### src/rtl/prga.sv
// prga: ARC4 keystream stage; decrypts length-prefixed CT into PT while swapping S in place
module prga #(
  parameter int RD_LAT = 1
) (
  input  logic       clk,
  input  logic       rst_n,
  input  logic       en,
  output logic       rdy,
  output logic [7:0] s_addr,
  input  logic [7:0] s_rddata,
  output logic [7:0] s_wrdata,
  output logic       s_wren,
  output logic [7:0] ct_addr,
  input  logic [7:0] ct_rddata,
  output logic [7:0] pt_addr,
  output logic [7:0] pt_wrdata,
  output logic       pt_wren
);
  typedef enum logic [3:0] {
    IDLE, RD_LEN, WR_LEN, RD_SI, RD_SJ, WR_SI, WR_SJ, RD_PAD, WR_PT, DONE
  } state_t;
  state_t     r_state, w_next;
  logic [1:0] r_wait;
  logic [7:0] r_i, r_j, r_k, r_len, r_si, r_sj, r_pad, r_ct;
  logic       w_rd, w_last;
  assign w_rd   = r_state inside {RD_LEN, RD_SI, RD_SJ, RD_PAD};
  assign w_last = r_wait == 2'(RD_LAT);
  // state register
  always_ff @(posedge clk or negedge rst_n)
    if (!rst_n) r_state <= IDLE;
    else        r_state <= w_next;
  // read wait counter: zero in the issue cycle, capture happens when it reaches RD_LAT
  always_ff @(posedge clk or negedge rst_n)
    if (!rst_n) r_wait <= 2'd0;
    else        r_wait <= (w_rd && !w_last) ? r_wait + 2'd1 : 2'd0;
  // next state and memory port drive; addresses are held for the whole read so any latency works
  always_comb begin
    w_next    = r_state;
    rdy       = 1'b0;
    s_addr    = 8'd0;
    s_wrdata  = 8'd0;
    s_wren    = 1'b0;
    ct_addr   = 8'd0;
    pt_addr   = 8'd0;
    pt_wrdata = 8'd0;
    pt_wren   = 1'b0;
    case (r_state)
      IDLE, DONE: begin
        rdy    = 1'b1;
        w_next = en ? RD_LEN : IDLE;
      end
      RD_LEN: w_next = w_last ? WR_LEN : RD_LEN;
      WR_LEN: begin
        pt_wrdata = r_len;
        pt_wren   = 1'b1;
        w_next    = (r_len == 8'd0) ? DONE : RD_SI;
      end
      RD_SI: begin
        s_addr = r_i + 8'd1;
        w_next = w_last ? RD_SJ : RD_SI;
      end
      RD_SJ: begin
        s_addr = r_j;
        w_next = w_last ? WR_SI : RD_SJ;
      end
      WR_SI: begin
        s_addr   = r_i;
        s_wrdata = r_sj;
        s_wren   = 1'b1;
        w_next   = WR_SJ;
      end
      WR_SJ: begin
        s_addr   = r_j;
        s_wrdata = r_si;
        s_wren   = 1'b1;
        w_next   = RD_PAD;
      end
      RD_PAD: begin
        s_addr  = r_si + r_sj;
        ct_addr = r_k;
        w_next  = w_last ? WR_PT : RD_PAD;
      end
      WR_PT: begin
        pt_addr   = r_k;
        pt_wrdata = r_pad ^ r_ct;
        pt_wren   = 1'b1;
        w_next    = (r_k == r_len) ? DONE : RD_SI;
      end
      default: w_next = IDLE;
    endcase
  end
  // datapath: indices, length and captured read data
  always_ff @(posedge clk or negedge rst_n)
    if (!rst_n) begin
      r_i   <= 8'd0;
      r_j   <= 8'd0;
      r_k   <= 8'd0;
      r_len <= 8'd0;
      r_si  <= 8'd0;
      r_sj  <= 8'd0;
      r_pad <= 8'd0;
      r_ct  <= 8'd0;
    end else begin
      case (r_state)
        IDLE, DONE: if (en) begin
          r_i <= 8'd0;
          r_j <= 8'd0;
          r_k <= 8'd1;
        end
        RD_LEN: if (w_last) r_len <= ct_rddata;
        RD_SI: if (w_last) begin
          r_si <= s_rddata;
          r_i  <= r_i + 8'd1;
          r_j  <= r_j + s_rddata;
        end
        RD_SJ: if (w_last) r_sj <= s_rddata;
        RD_PAD: if (w_last) begin
          r_pad <= s_rddata;
          r_ct  <= ct_rddata;
        end
        WR_PT: if (r_k != r_len) r_k <= r_k + 8'd1;
        default: ;
      endcase
    end
endmodule

### config.mk
export PLATFORM = ihp-sg13g2
export DESIGN_NAME = prga
export DESIGN_NICKNAME = d
export VERILOG_FILES = /design/src/rtl/prga.sv
export SDC_FILE = /design/constraint.sdc
export NUM_CORES = 1
export LEC_CHECK = 0
export BUFFER_PORTS_ARGS = -buffer_cell sg13g2_buf_2
export CAP_MARGIN = 20
export CORE_MARGIN = 20
export CORE_UTILIZATION = 40
export CTS_CLUSTER_SIZE = 4
export DETAILED_ROUTE_END_ITERATION = 6
export GPL_ROUTABILITY_DRIVEN = 0
export PLACE_DENSITY = 0.63
export SLEW_MARGIN = 15
export SYNTH_ARGS = -nofsm -noshare
export SYNTH_HDL_FRONTEND = slang
export SYNTH_SLANG_ARGS = --single-unit
### constraint.sdc
create_clock -name clk -period 1.65 [get_ports clk]
set_input_delay 0.165 -clock clk [delete_from_list [all_inputs] [get_ports clk]]
set_output_delay 0.165 -clock clk [all_outputs]
set_load 0.02 [all_outputs]
==> flow_metrics.env, run 1 <==
export IMPL_outcome="finished with violations"
export IMPL_violations="fanout limit"
export IMPL_synth_top_area_share=0.4215
export IMPL_postLayoutCellArea_sq_um=9488
export IMPL_setup_viol=0
export IMPL_fin_nets=622
export IMPL_drive_gt1_frac=0.1997
export IMPL_yosysTopAreaCell="dfrbpq_1"
export IMPL_skew_ns=0.003795
export IMPL_insertion_delay_ns=0.29
export IMPL_syn_area_sq_um=8138
export IMPL_critical_path_startpoint="r_sj[0]$_DFFE_PN0P_"
export IMPL_drc_errors=0
export IMPL_startpoint_type="flip-flop"
export IMPL_root_buffer="buf_8"
export IMPL_syn2layout_area_growth_pct=16.59
export IMPL_port_buffers=61
export IMPL_grt_pass1_wl_um=25620
export IMPL_layout_min_cycle_time_ns=1.581
export IMPL_yosysWarnings=1
export IMPL_htree_levels=4
export IMPL_dp_hpwl_um=12810
export IMPL_fmax_ghz=0.6326
export IMPL_hold_viol=0
export IMPL_holdPathEnd="r_ct[4]$_DFFE_PN0P_"
export IMPL_drt_initial_drc_count=253
export IMPL_cts_tree="built"
export IMPL_rows=37
export IMPL_period_share=0.9580
export IMPL_numCtsBuffers=17
export IMPL_grt_max_degree=17
export IMPL_n_tap_cell=0
export IMPL_synth_nets=525
export IMPL_yosys_cell_types_count=35
export IMPL_final_antenna_net_count=0
export IMPL_coreArea_sq_um=19870
export IMPL_fp_dieH_um=182.6
export IMPL_antenna_found_initial=0
export IMPL_post_drt_via_cell_ratio=6.268
export IMPL_yosys_top_cells_count="70 x dfrbpq_1, 41 x nand2_1, 39 x mux2_1, 39 x o21ai_1, 38 x nor2_1"
export IMPL_dieWidth_um=182.6
export IMPL_synth_most_common_cell="dfrbpq_1"
export IMPL_overflow=0
export IMPL_r2r_start="r_state[1]$_DFF_PN0_"
export IMPL_cp_arrival_ns=1.42
export IMPL_drt_pass1_iterations=4
export IMPL_synth_area_leaders="dfrbpq_1 42%, mux2_1 8.7%, xor2_1 4.5%, o21ai_1 4.3%, nand2_1 3.7%"
export IMPL_num_vias=3830
export IMPL_initial_core_util=0.4095
export IMPL_crit_fanout=6
export IMPL_end_kind="output pin"
export IMPL_cts_buffer_depth=2
export IMPL_die_area_sq_um=33350
export IMPL_min_from="ct_rddata[4]"
export IMPL_cts_num_sinks=70
export IMPL_placed_cell_area_sq_um=8464
export IMPL_relSlewSlack=0.8994
export IMPL_grt_usage=0.06740
export IMPL_drv_slew=0
export IMPL_r2r_end="r_i[6]$_DFFE_PN0P_"
export IMPL_cts_hold_buf=0
export IMPL_leakagePower_nw=706.8
export IMPL_seq_area_frac_synth=0.4215
export IMPL_routedWlPerCell_um=27.12
export IMPL_fillers=1185
export IMPL_syn_avg_cell_area_sq_um=16.08
export IMPL_min_path_cells=2
export IMPL_stdcell_count=611
export IMPL_wirelength_um=16570
export IMPL_dpl_cell_count=565
export IMPL_antenna_cells=0
export IMPL_io_pins=62
export IMPL_cts_clk_slew_worst_paths_ns=0.03
export IMPL_min_path_type="in2reg"
export IMPL_maxCapViolations=0
export IMPL_rrSetupSlack_ns=0.26
export IMPL_setup_slack_ns=0.06932
export IMPL_rr_worst_depth=8
export IMPL_tightest_slew_ns=0.2522
export IMPL_multi_input_area_sq_um=4073
export IMPL_worstPathRequired_ns=1.48
export IMPL_ys_ff_latch=70
export IMPL_synth_ff_type="dfrbpq_1"
export IMPL_post_place_ws_ns=0.1867
export IMPL_rsz0062_at_grt="true"
export IMPL_grt_pass1_vias=3815
export IMPL_drv_fanout=1
export IMPL_criticalPathCategory="reg2out"
export IMPL_power_density_nw_per_um2=955.7
export IMPL_vdd_ir_drop_max_mv=15.94
export IMPL_seqCellArea_sq_um=3446
export IMPL_synth_cells=506
worst max-delay path, stage by stage, from the launching register on:
cell,delay (ns)
dfrbpq_2,0.20
a21o_1,0.13
a21oi_2,0.09
a22oi_1,0.11
a221oi_1,0.19
nor2_2,0.08
mux2_1,0.13
o21ai_1,0.09
buf_2,0.12
worst max-delay path by stage:
stage / slack (ns) / end / depth (start not counted)
after floorplan: 0.30 / s_addr[7] / 8
after global placement: 0.24 / s_addr[7] / 8
after detailed placement: 0.19 / r_i[2]$_DFFE_PN0P_ / 8
after CTS: 0.003 / s_addr[4] / 7
after global routing: -0.02 / s_addr[7] / 8
final: 0.07 / s_addr[7] / 8
layer usage:
layer,vias up,track usage,share of wire,wire length [um]
Metal3,103,0.1037,0.42,7041
Metal2,1745,0.1728,0.53,8849
Metal1,1982,-,-,-
Metal5,-,0,0,0
Metal4,0,0.001349,0.041,682
state kept, by name, summed over array words and instances (netlist names):
register,cells
r_len,8
r_k,8
r_ct,8
r_sj,8
r_si,8
r_i,8
r_wait,2
r_pad,8
r_j,8
r_state,4
layout make-up:
cell class | instances | share of cell area
timing repair buffer | 123 | 0.1079
sequential | 70 | 0.3632
clock inverter | 10 | 0.005737
multi-input combinational | 366 | 0.4293
clock buffer | 17 | 0.07898
inverter | 25 | 0.01492
power by group:
part           switching (W)  internal, W
logic                0.00161      0.00150
registers           0.000554      0.00334
clock network       0.000601      0.00147
total                0.00276      0.00630
logic make-up after synthesis:
| kind of cell | synth area share |
|---|---|
| multiplexers | 0.09433 |
| flip-flops | 0.4215 |
| XOR/XNOR | 0.07849 |
| buffers and inverters | 0.08496 |
| AO/OA/AOI/OAI | 0.1321 |
| AND/OR/NAND/NOR | 0.1887 |
metrics by stage:
stage	setup TNS [ns]	util	power, W	hold WS [ns]
after floorplan	0	-	0.006103	0.2530
after global placement	0	0.4260	0.006776	0.2779
after detailed placement	0	0.4260	0.006838	0.2811
after CTS	0	0.4695	0.008980	0.05878
after global routing	-0.04292	0.4774	0.009555	0.05769
final	0	0.4774	0.009067	0.07789
repair_timing:
| action | CTS | global route |
|---|---|---|
| endpoints found under the setup margin | 22 | 34 |
| gates resized for setup | 8 | 19 |
| hold endpoints to repair | 0 | 0 |
| pin swaps | 2 | 8 |
| gates cloned | 0 | 0 |
| setup buffers | 4 | 15 |
layout by cell type (no fill, tap or decap), drive strengths merged:
| cell | n |
|---|---|
| buf | 140 |
| dfrbpq | 70 |
| nand2 | 43 |
| mux2 | 42 |
| nor2 | 41 |
| o21ai | 39 |
| inv | 35 |
| a22oi | 26 |
| and2 | 25 |
| xor2 | 25 |
| xnor2 | 19 |
| a21oi | 16 |
| nor3 | 14 |
| or2 | 13 |
| a221oi | 12 |
| nand3 | 11 |
| a21o | 9 |
| nand2b | 7 |
| nor2b | 7 |
| nand4 | 5 |
| nor4 | 4 |
| and3 | 3 |
| or3 | 3 |
| and4 | 1 |
| nand3b | 1 |
No activity file was read; power rests on OpenSTA's default activity.
==> run 2, diff against run 1 <==
--- a/config.mk
+++ b/config.mk
@@ -8,11 +8,11 @@
 export BUFFER_PORTS_ARGS = -buffer_cell sg13g2_buf_2
 export CAP_MARGIN = 20
 export CORE_MARGIN = 20
-export CORE_UTILIZATION = 40
+export CORE_UTILIZATION = 35
 export CTS_CLUSTER_SIZE = 4
 export DETAILED_ROUTE_END_ITERATION = 6
 export GPL_ROUTABILITY_DRIVEN = 0
-export PLACE_DENSITY = 0.63
+export PLACE_DENSITY = 0.57
 export SLEW_MARGIN = 15
 export SYNTH_ARGS = -nofsm -noshare
 export SYNTH_HDL_FRONTEND = slang
==> run 2 against run 1 <==
  * The run still ends with fanout limit unresolved
  * Global-route usage shrank 0.56 points
  * Combinational power is 3% higher
  * Cell area rose by 1.1%
  * Total power is 0.90% higher
  * Hold slack worse by 0.0099 ns
  * Non-clock buffer count grew 7
  * Register-to-register slack is essentially flat
  * First-iteration DRC count decreased by 31%
  * Maximum frequency rose by 0.73%
  * Worst setup slack improved by 0.011 ns
  * Routed wire length increased by 2.1%
  * Largest cell class unchanged
==> flow_metrics.env, run 2 (synthesis gave the netlist of run 1 again) <==
export IMPL_clkPwrFrac=0.227
export IMPL_maxCapViolations=0
export IMPL_wirelength_um=16920
export IMPL_insertion_delay_ns=0.29
export IMPL_pwr_share_comb=0.349
export IMPL_cts_clk_slew_worst_paths_ns=0.03
export IMPL_period_share=0.9510
export IMPL_hold_slack_ns=0.06795
export IMPL_drv_fanout=1
export IMPL_setup_viol=0
export IMPL_sw_frac_of_total=0.3059
export IMPL_syn2layout_area_growth_pct=17.84
export IMPL_antenna_cells=0
export IMPL_rsz0062_at_grt="true"
export IMPL_rr_worst_depth=8
export IMPL_routedWlPerCell_um=27.38
export IMPL_overflow=0
export IMPL_tightest_slew_ns=0.3506
export IMPL_r2r_end="r_i[6]$_DFFE_PN0P_"
export IMPL_dp_hpwl_um=13130
export IMPL_io_pins=62
export IMPL_postLayoutCoreUtil=0.4275
export IMPL_num_vias=3767
export IMPL_placed_cell_area_sq_um=8524
export IMPL_cts_tree="built"
export IMPL_antenna_found_initial=0
export IMPL_initial_core_util=0.3628
export IMPL_vdd_ir_drop_max_mv=20.84
export IMPL_post_drt_via_cell_ratio=6.095
export IMPL_final_common_cell="buf_2"
export IMPL_power_density_nw_per_um2=954.0
export IMPL_drc_errors=0
export IMPL_drt_initial_drc_count=174
export IMPL_port_buffers=61
export IMPL_drt_pass1_iterations=4
export IMPL_switchingPower_w=0.002798
export IMPL_critical_path_startpoint="r_si[0]$_DFFE_PN0P_"
export IMPL_htree_levels=4
export IMPL_fp_dieH_um=192.5
export IMPL_drt_metal2_wl_um=9008
export IMPL_fin_nets=629
export IMPL_finalSetupTns_ns=0
export IMPL_cts_hold_buf=0
export IMPL_cts_num_sinks=70
export IMPL_n_tap_cell=0
export IMPL_min_path_type="in2reg"
export IMPL_rows=39
export IMPL_end_kind="output pin"
export IMPL_die_area_sq_um=37050
export IMPL_power_frac_seq=0.424
export IMPL_leakagePower_nw=865.7
export IMPL_grt_pass1_wl_um=25760
export IMPL_root_buffer="buf_8"
export IMPL_dieWidth_um=192.5
export IMPL_grt_pass1_vias=3768
export IMPL_coreArea_sq_um=22430
export IMPL_cts_buffer_depth=2
export IMPL_drv_slew=0
export IMPL_metal3WireLength_um=7498
export IMPL_final_antenna_net_count=0
export IMPL_worstPathRequired_ns=1.48
export IMPL_relSlewSlack=0.8602
export IMPL_cp_arrival_ns=1.40
export IMPL_layout_min_cycle_time_ns=1.569
export IMPL_layout_common_cells="68 x buf_2, 59 x dfrbpq_1, 58 x buf_1"
export IMPL_wl_metal4_um=413
export IMPL_fmax_ghz=0.6373
export IMPL_min_path_cells=2
export IMPL_crit_fanout=6
export IMPL_rrSetupSlack_ns=0.25
export IMPL_grt_max_degree=17
export IMPL_r2r_start="r_state[3]$_DFF_PN0_"
export IMPL_fillers=1360
export IMPL_numCtsBuffers=17
export IMPL_criticalPathCategory="reg2out"
export IMPL_skew_ns=0.008843
export IMPL_outcome="finished with violations"
export IMPL_postLayoutCellArea_sq_um=9589
export IMPL_internal_power_w=0.006349
export IMPL_grt_usage=0.06183
export IMPL_violations="fanout limit"
export IMPL_startpoint_type="flip-flop"
export IMPL_endpoint="s_addr[7]"
export IMPL_drive_gt1_frac=0.2087
export IMPL_hold_viol=0
==> run 2: how the worst min path moves through the flow <==
stage                                 endpoint  slack [ns]                 from
after floorplan            r_wait[0]$_DFF_PN0_        0.25  r_wait[0]$_DFF_PN0_
after global placement     r_wait[1]$_DFF_PN0_        0.27  r_wait[1]$_DFF_PN0_
after detailed placement   r_wait[0]$_DFF_PN0_        0.28  r_wait[0]$_DFF_PN0_
after CTS                 r_len[1]$_DFFE_PN0P_        0.06         ct_rddata[1]
after global routing      r_len[2]$_DFFE_PN0P_        0.03         ct_rddata[2]
final                      r_ct[3]$_DFFE_PN0P_        0.07         ct_rddata[3]
==> run 2: worst max-delay path, cell delays in order (launching register included) <==
cell	delay (ns)
dfrbpq_2	0.20
a21o_1	0.13
a21oi_2	0.10
a22oi_1	0.10
a221oi_1	0.18
nor2_2	0.08
mux2_1	0.13
o21ai_1	0.08
buf_2	0.12
==> run 2: metal layers <==
metal | GRT usage | share of wire | vias up
Metal1 | - | - | 1997
Metal3 | 0.09839 | 0.44 | 77
Metal4 | 0 | 0.024 | 0
Metal2 | 0.1553 | 0.53 | 1693
Metal5 | 0 | 0 | -
==> run 2: through the flow <==
stage / power, W / setup slack [ns] / cells
final: 0.009148 / 0.08082 / 618
after global routing: 0.009673 / -0.02400 / 618
after CTS: 0.009047 / 0.0007530 / 597
after detailed placement: 0.006900 / 0.1965 / 569
after global placement: 0.006841 / 0.2337 / 569
after floorplan: 0.006103 / 0.3017 / 506
==> run 2: cell type report <==
class                           instances  area, sq um  share of cell area
Timing Repair Buffer                  130         1114              0.1162
Sequential cell                        70         3449              0.3597
Clock inverter                         10        54.43            0.005676
Clock buffer                           17        749.3             0.07815
Multi-Input combinational cell        366         4081              0.4255
Inverter                               25        141.5             0.01476
==> run 2: repair_timing <==
| action | CTS | global route |
|---|---|---|
| gates resized for setup | 9 | 25 |
| pin swaps | 2 | 6 |
| setup buffers | 1 | 21 |
| endpoints found under the setup margin | 22 | 39 |
==> run 2: power groups by stage <==
stage,registers (W),clock network [W],logic (W)
2_1_floorplan,0.00360,0,0.00250
3_3_place_gp,0.00390,0,0.00294
3_5_place_dp,0.00392,0,0.00298
4_1_cts,0.00391,0.00211,0.00302
5_1_grt,0.00397,0.00218,0.00352
6_report,0.00388,0.00208,0.00319
==> run 3, diff against run 2 <==
--- a/config.mk
+++ b/config.mk
@@ -7,12 +7,14 @@
 export LEC_CHECK = 0
 export BUFFER_PORTS_ARGS = -buffer_cell sg13g2_buf_2
 export CAP_MARGIN = 20
+export CORE_ASPECT_RATIO = 0.8
 export CORE_MARGIN = 20
 export CORE_UTILIZATION = 35
 export CTS_CLUSTER_SIZE = 4
 export DETAILED_ROUTE_END_ITERATION = 6
 export GPL_ROUTABILITY_DRIVEN = 0
 export PLACE_DENSITY = 0.57
+export REMOVE_ABC_BUFFERS = 1
 export SLEW_MARGIN = 15
 export SYNTH_ARGS = -nofsm -noshare
 export SYNTH_HDL_FRONTEND = slang
==> run 3 against run 2 <==
  * The run still ends with fanout limit unresolved
  * Register-to-register slack worse by 0.18 ns
  * Cell count unchanged
  * Worst setup slack worse by 0.013 ns
  * Clock power about the same
  * Global-route usage about the same
==> flow_metrics.env, run 3 (synthesis gave the netlist of run 1 again) <==
export IMPL_postLayoutCellArea_sq_um=9589
export IMPL_antenna_found_initial=0
export IMPL_cts_num_sinks=70
export IMPL_metal3WireLength_um=7424
export IMPL_r2r_start="r_i[1]$_DFFE_PN0P_"
export IMPL_critical_path_startpoint="r_sj[0]$_DFFE_PN0P_"
export IMPL_post_place_ws_ns=0.1900
export IMPL_wirelength_um=17150
export IMPL_cts_clk_slew_worst_paths_ns=0.03
export IMPL_fp_dieH_um=176.4
export IMPL_min_from="ct_rddata[3]"
export IMPL_violations="fanout limit"
export IMPL_cts_buffer_depth=2
export IMPL_hold_viol=0
export IMPL_crit_fanout=6
export IMPL_cp_arrival_ns=1.42
export IMPL_numCtsBuffers=17
export IMPL_maxCapViolations=0
export IMPL_rsz0062_at_grt="true"
export IMPL_end_kind="output pin"
export IMPL_drt_metal2_wl_um=9043
export IMPL_criticalPathCategory="reg2out"
export IMPL_insertion_delay_ns=0.29
export IMPL_grt_pass1_wl_um=25960
export IMPL_post_drt_via_cell_ratio=6.086
export IMPL_worstPathRequired_ns=1.48
export IMPL_power_density_nw_per_um2=953.9
export IMPL_skew_ns=0.006163
export IMPL_grt_max_degree=17
export IMPL_rows=35
export IMPL_coreArea_sq_um=22480
export IMPL_layout_common_cells="71 x buf_2, 60 x dfrbpq_1, 55 x buf_1"
export IMPL_drc_errors=0
export IMPL_io_pins=62
export IMPL_n_tap_cell=0
export IMPL_layout_min_cycle_time_ns=1.582
export IMPL_syn2layout_area_growth_pct=17.84
export IMPL_startpoint_type="flip-flop"
export IMPL_relSlewSlack=0.8686
export IMPL_tightest_slew_ns=0.3296
export IMPL_setup_slack_ns=0.06785
export IMPL_final_antenna_net_count=0
export IMPL_min_path_type="in2reg"
export IMPL_dp_hpwl_um=13060
export IMPL_drive_gt1_frac=0.2087
export IMPL_root_buffer="buf_8"
export IMPL_drv_slew=0
export IMPL_outcome="finished with violations"
export IMPL_placed_cell_area_sq_um=8495
export IMPL_num_vias=3761
export IMPL_leakagePower_nw=859.8
export IMPL_fmax_ghz=0.6321
export IMPL_setup_viol=0
export IMPL_dieWidth_um=210.5
export IMPL_initial_core_util=0.3620
export IMPL_hold_slack_ns=0.07635
export IMPL_period_share=0.9589
export IMPL_vdd_ir_drop_max_mv=26.52
export IMPL_drv_fanout=1
export IMPL_htree_levels=4
export IMPL_port_buffers=61
export IMPL_antenna_cells=0
export IMPL_cts_tree="built"
export IMPL_overflow=0
export IMPL_grt_pass1_vias=3826
export IMPL_fin_nets=629
export IMPL_fillers=1409
export IMPL_power_w=0.009147
export IMPL_die_area_sq_um=37120
export IMPL_routedWlPerCell_um=27.75
export IMPL_wl_metal4_um=649
export IMPL_drt_pass1_iterations=5
export IMPL_grt_usage=0.06143
export IMPL_cts_hold_buf=0
export IMPL_drt_initial_drc_count=237
export IMPL_final_common_cell="buf_2"
==> run 3: power breakdown <==
group	internal, W	total, W	switching (W)
sequential	0.00334	0.00389	0.000544
combinational	0.00153	0.00318	0.00165
clock	0.00147	0.00208	0.000615
total	0.00634	0.00915	0.00281
==> run 3: worst paths after layout <==
check,end,slack [ns],depth (start not counted)
hold / removal,r_len[3]$_DFFE_PN0P_,0.08,2
hold reg to reg,r_wait[0]$_DFF_PN0_,0.28,1
min in group asynchronous,r_len[4]$_DFFE_PN0P_,0.12,1
max in group asynchronous,r_pad[6]$_DFFE_PN0P_,0.99,3
setup reg to reg,r_i[5]$_DFFE_PN0P_,0.07,16
setup / recovery,s_addr[7],0.07,8
==> run 3: metrics by stage <==
stage                       util  std cells  setup TNS [ns]
after global placement    0.3779        566               0
after CTS                 0.4158        594               0
after detailed placement  0.3779        566               0
after floorplan                -        461         -0.7173
final                     0.4266        618               0
after global routing      0.4266        618         -0.1319
==> run 3: repair_timing <==
action | in CTS | in global routing
setup endpoints to repair | 22 | 35
gates resized for setup | 11 | 17
hold endpoints to repair | 0 | 0
setup buffers | 1 | 25
pin swaps | 2 | 9
==> run 3: cell type report <==
type / count / area, sq um / share of cell area
Inverter: 25 / 141.5 / 0.01476
Clock buffer: 17 / 749.3 / 0.07815
Clock inverter: 10 / 54.43 / 0.005676
Sequential cell: 70 / 3447 / 0.3595
Timing Repair Buffer: 130 / 1119 / 0.1167
Multi-Input combinational cell: 366 / 4077 / 0.4252
==> run 3: per-layer routing <==
metal | global-route usage | part of all wire | vias to the layer above
Metal5 | 0 | 0.0019 | -
Metal4 | 0 | 0.038 | 3
Metal3 | 0.09731 | 0.43 | 83
Metal2 | 0.1553 | 0.53 | 1683
Metal1 | - | - | 1992
==> run 3: critical path: stages, from the launching register on <==
cell and delay (ns):
dfrbpq_2 0.21, a21o_1 0.13, a21oi_2 0.09, a22oi_1 0.10
a221oi_1 0.18, nor2_2 0.08, mux2_1 0.13, o21ai_1 0.09
buf_2 0.12
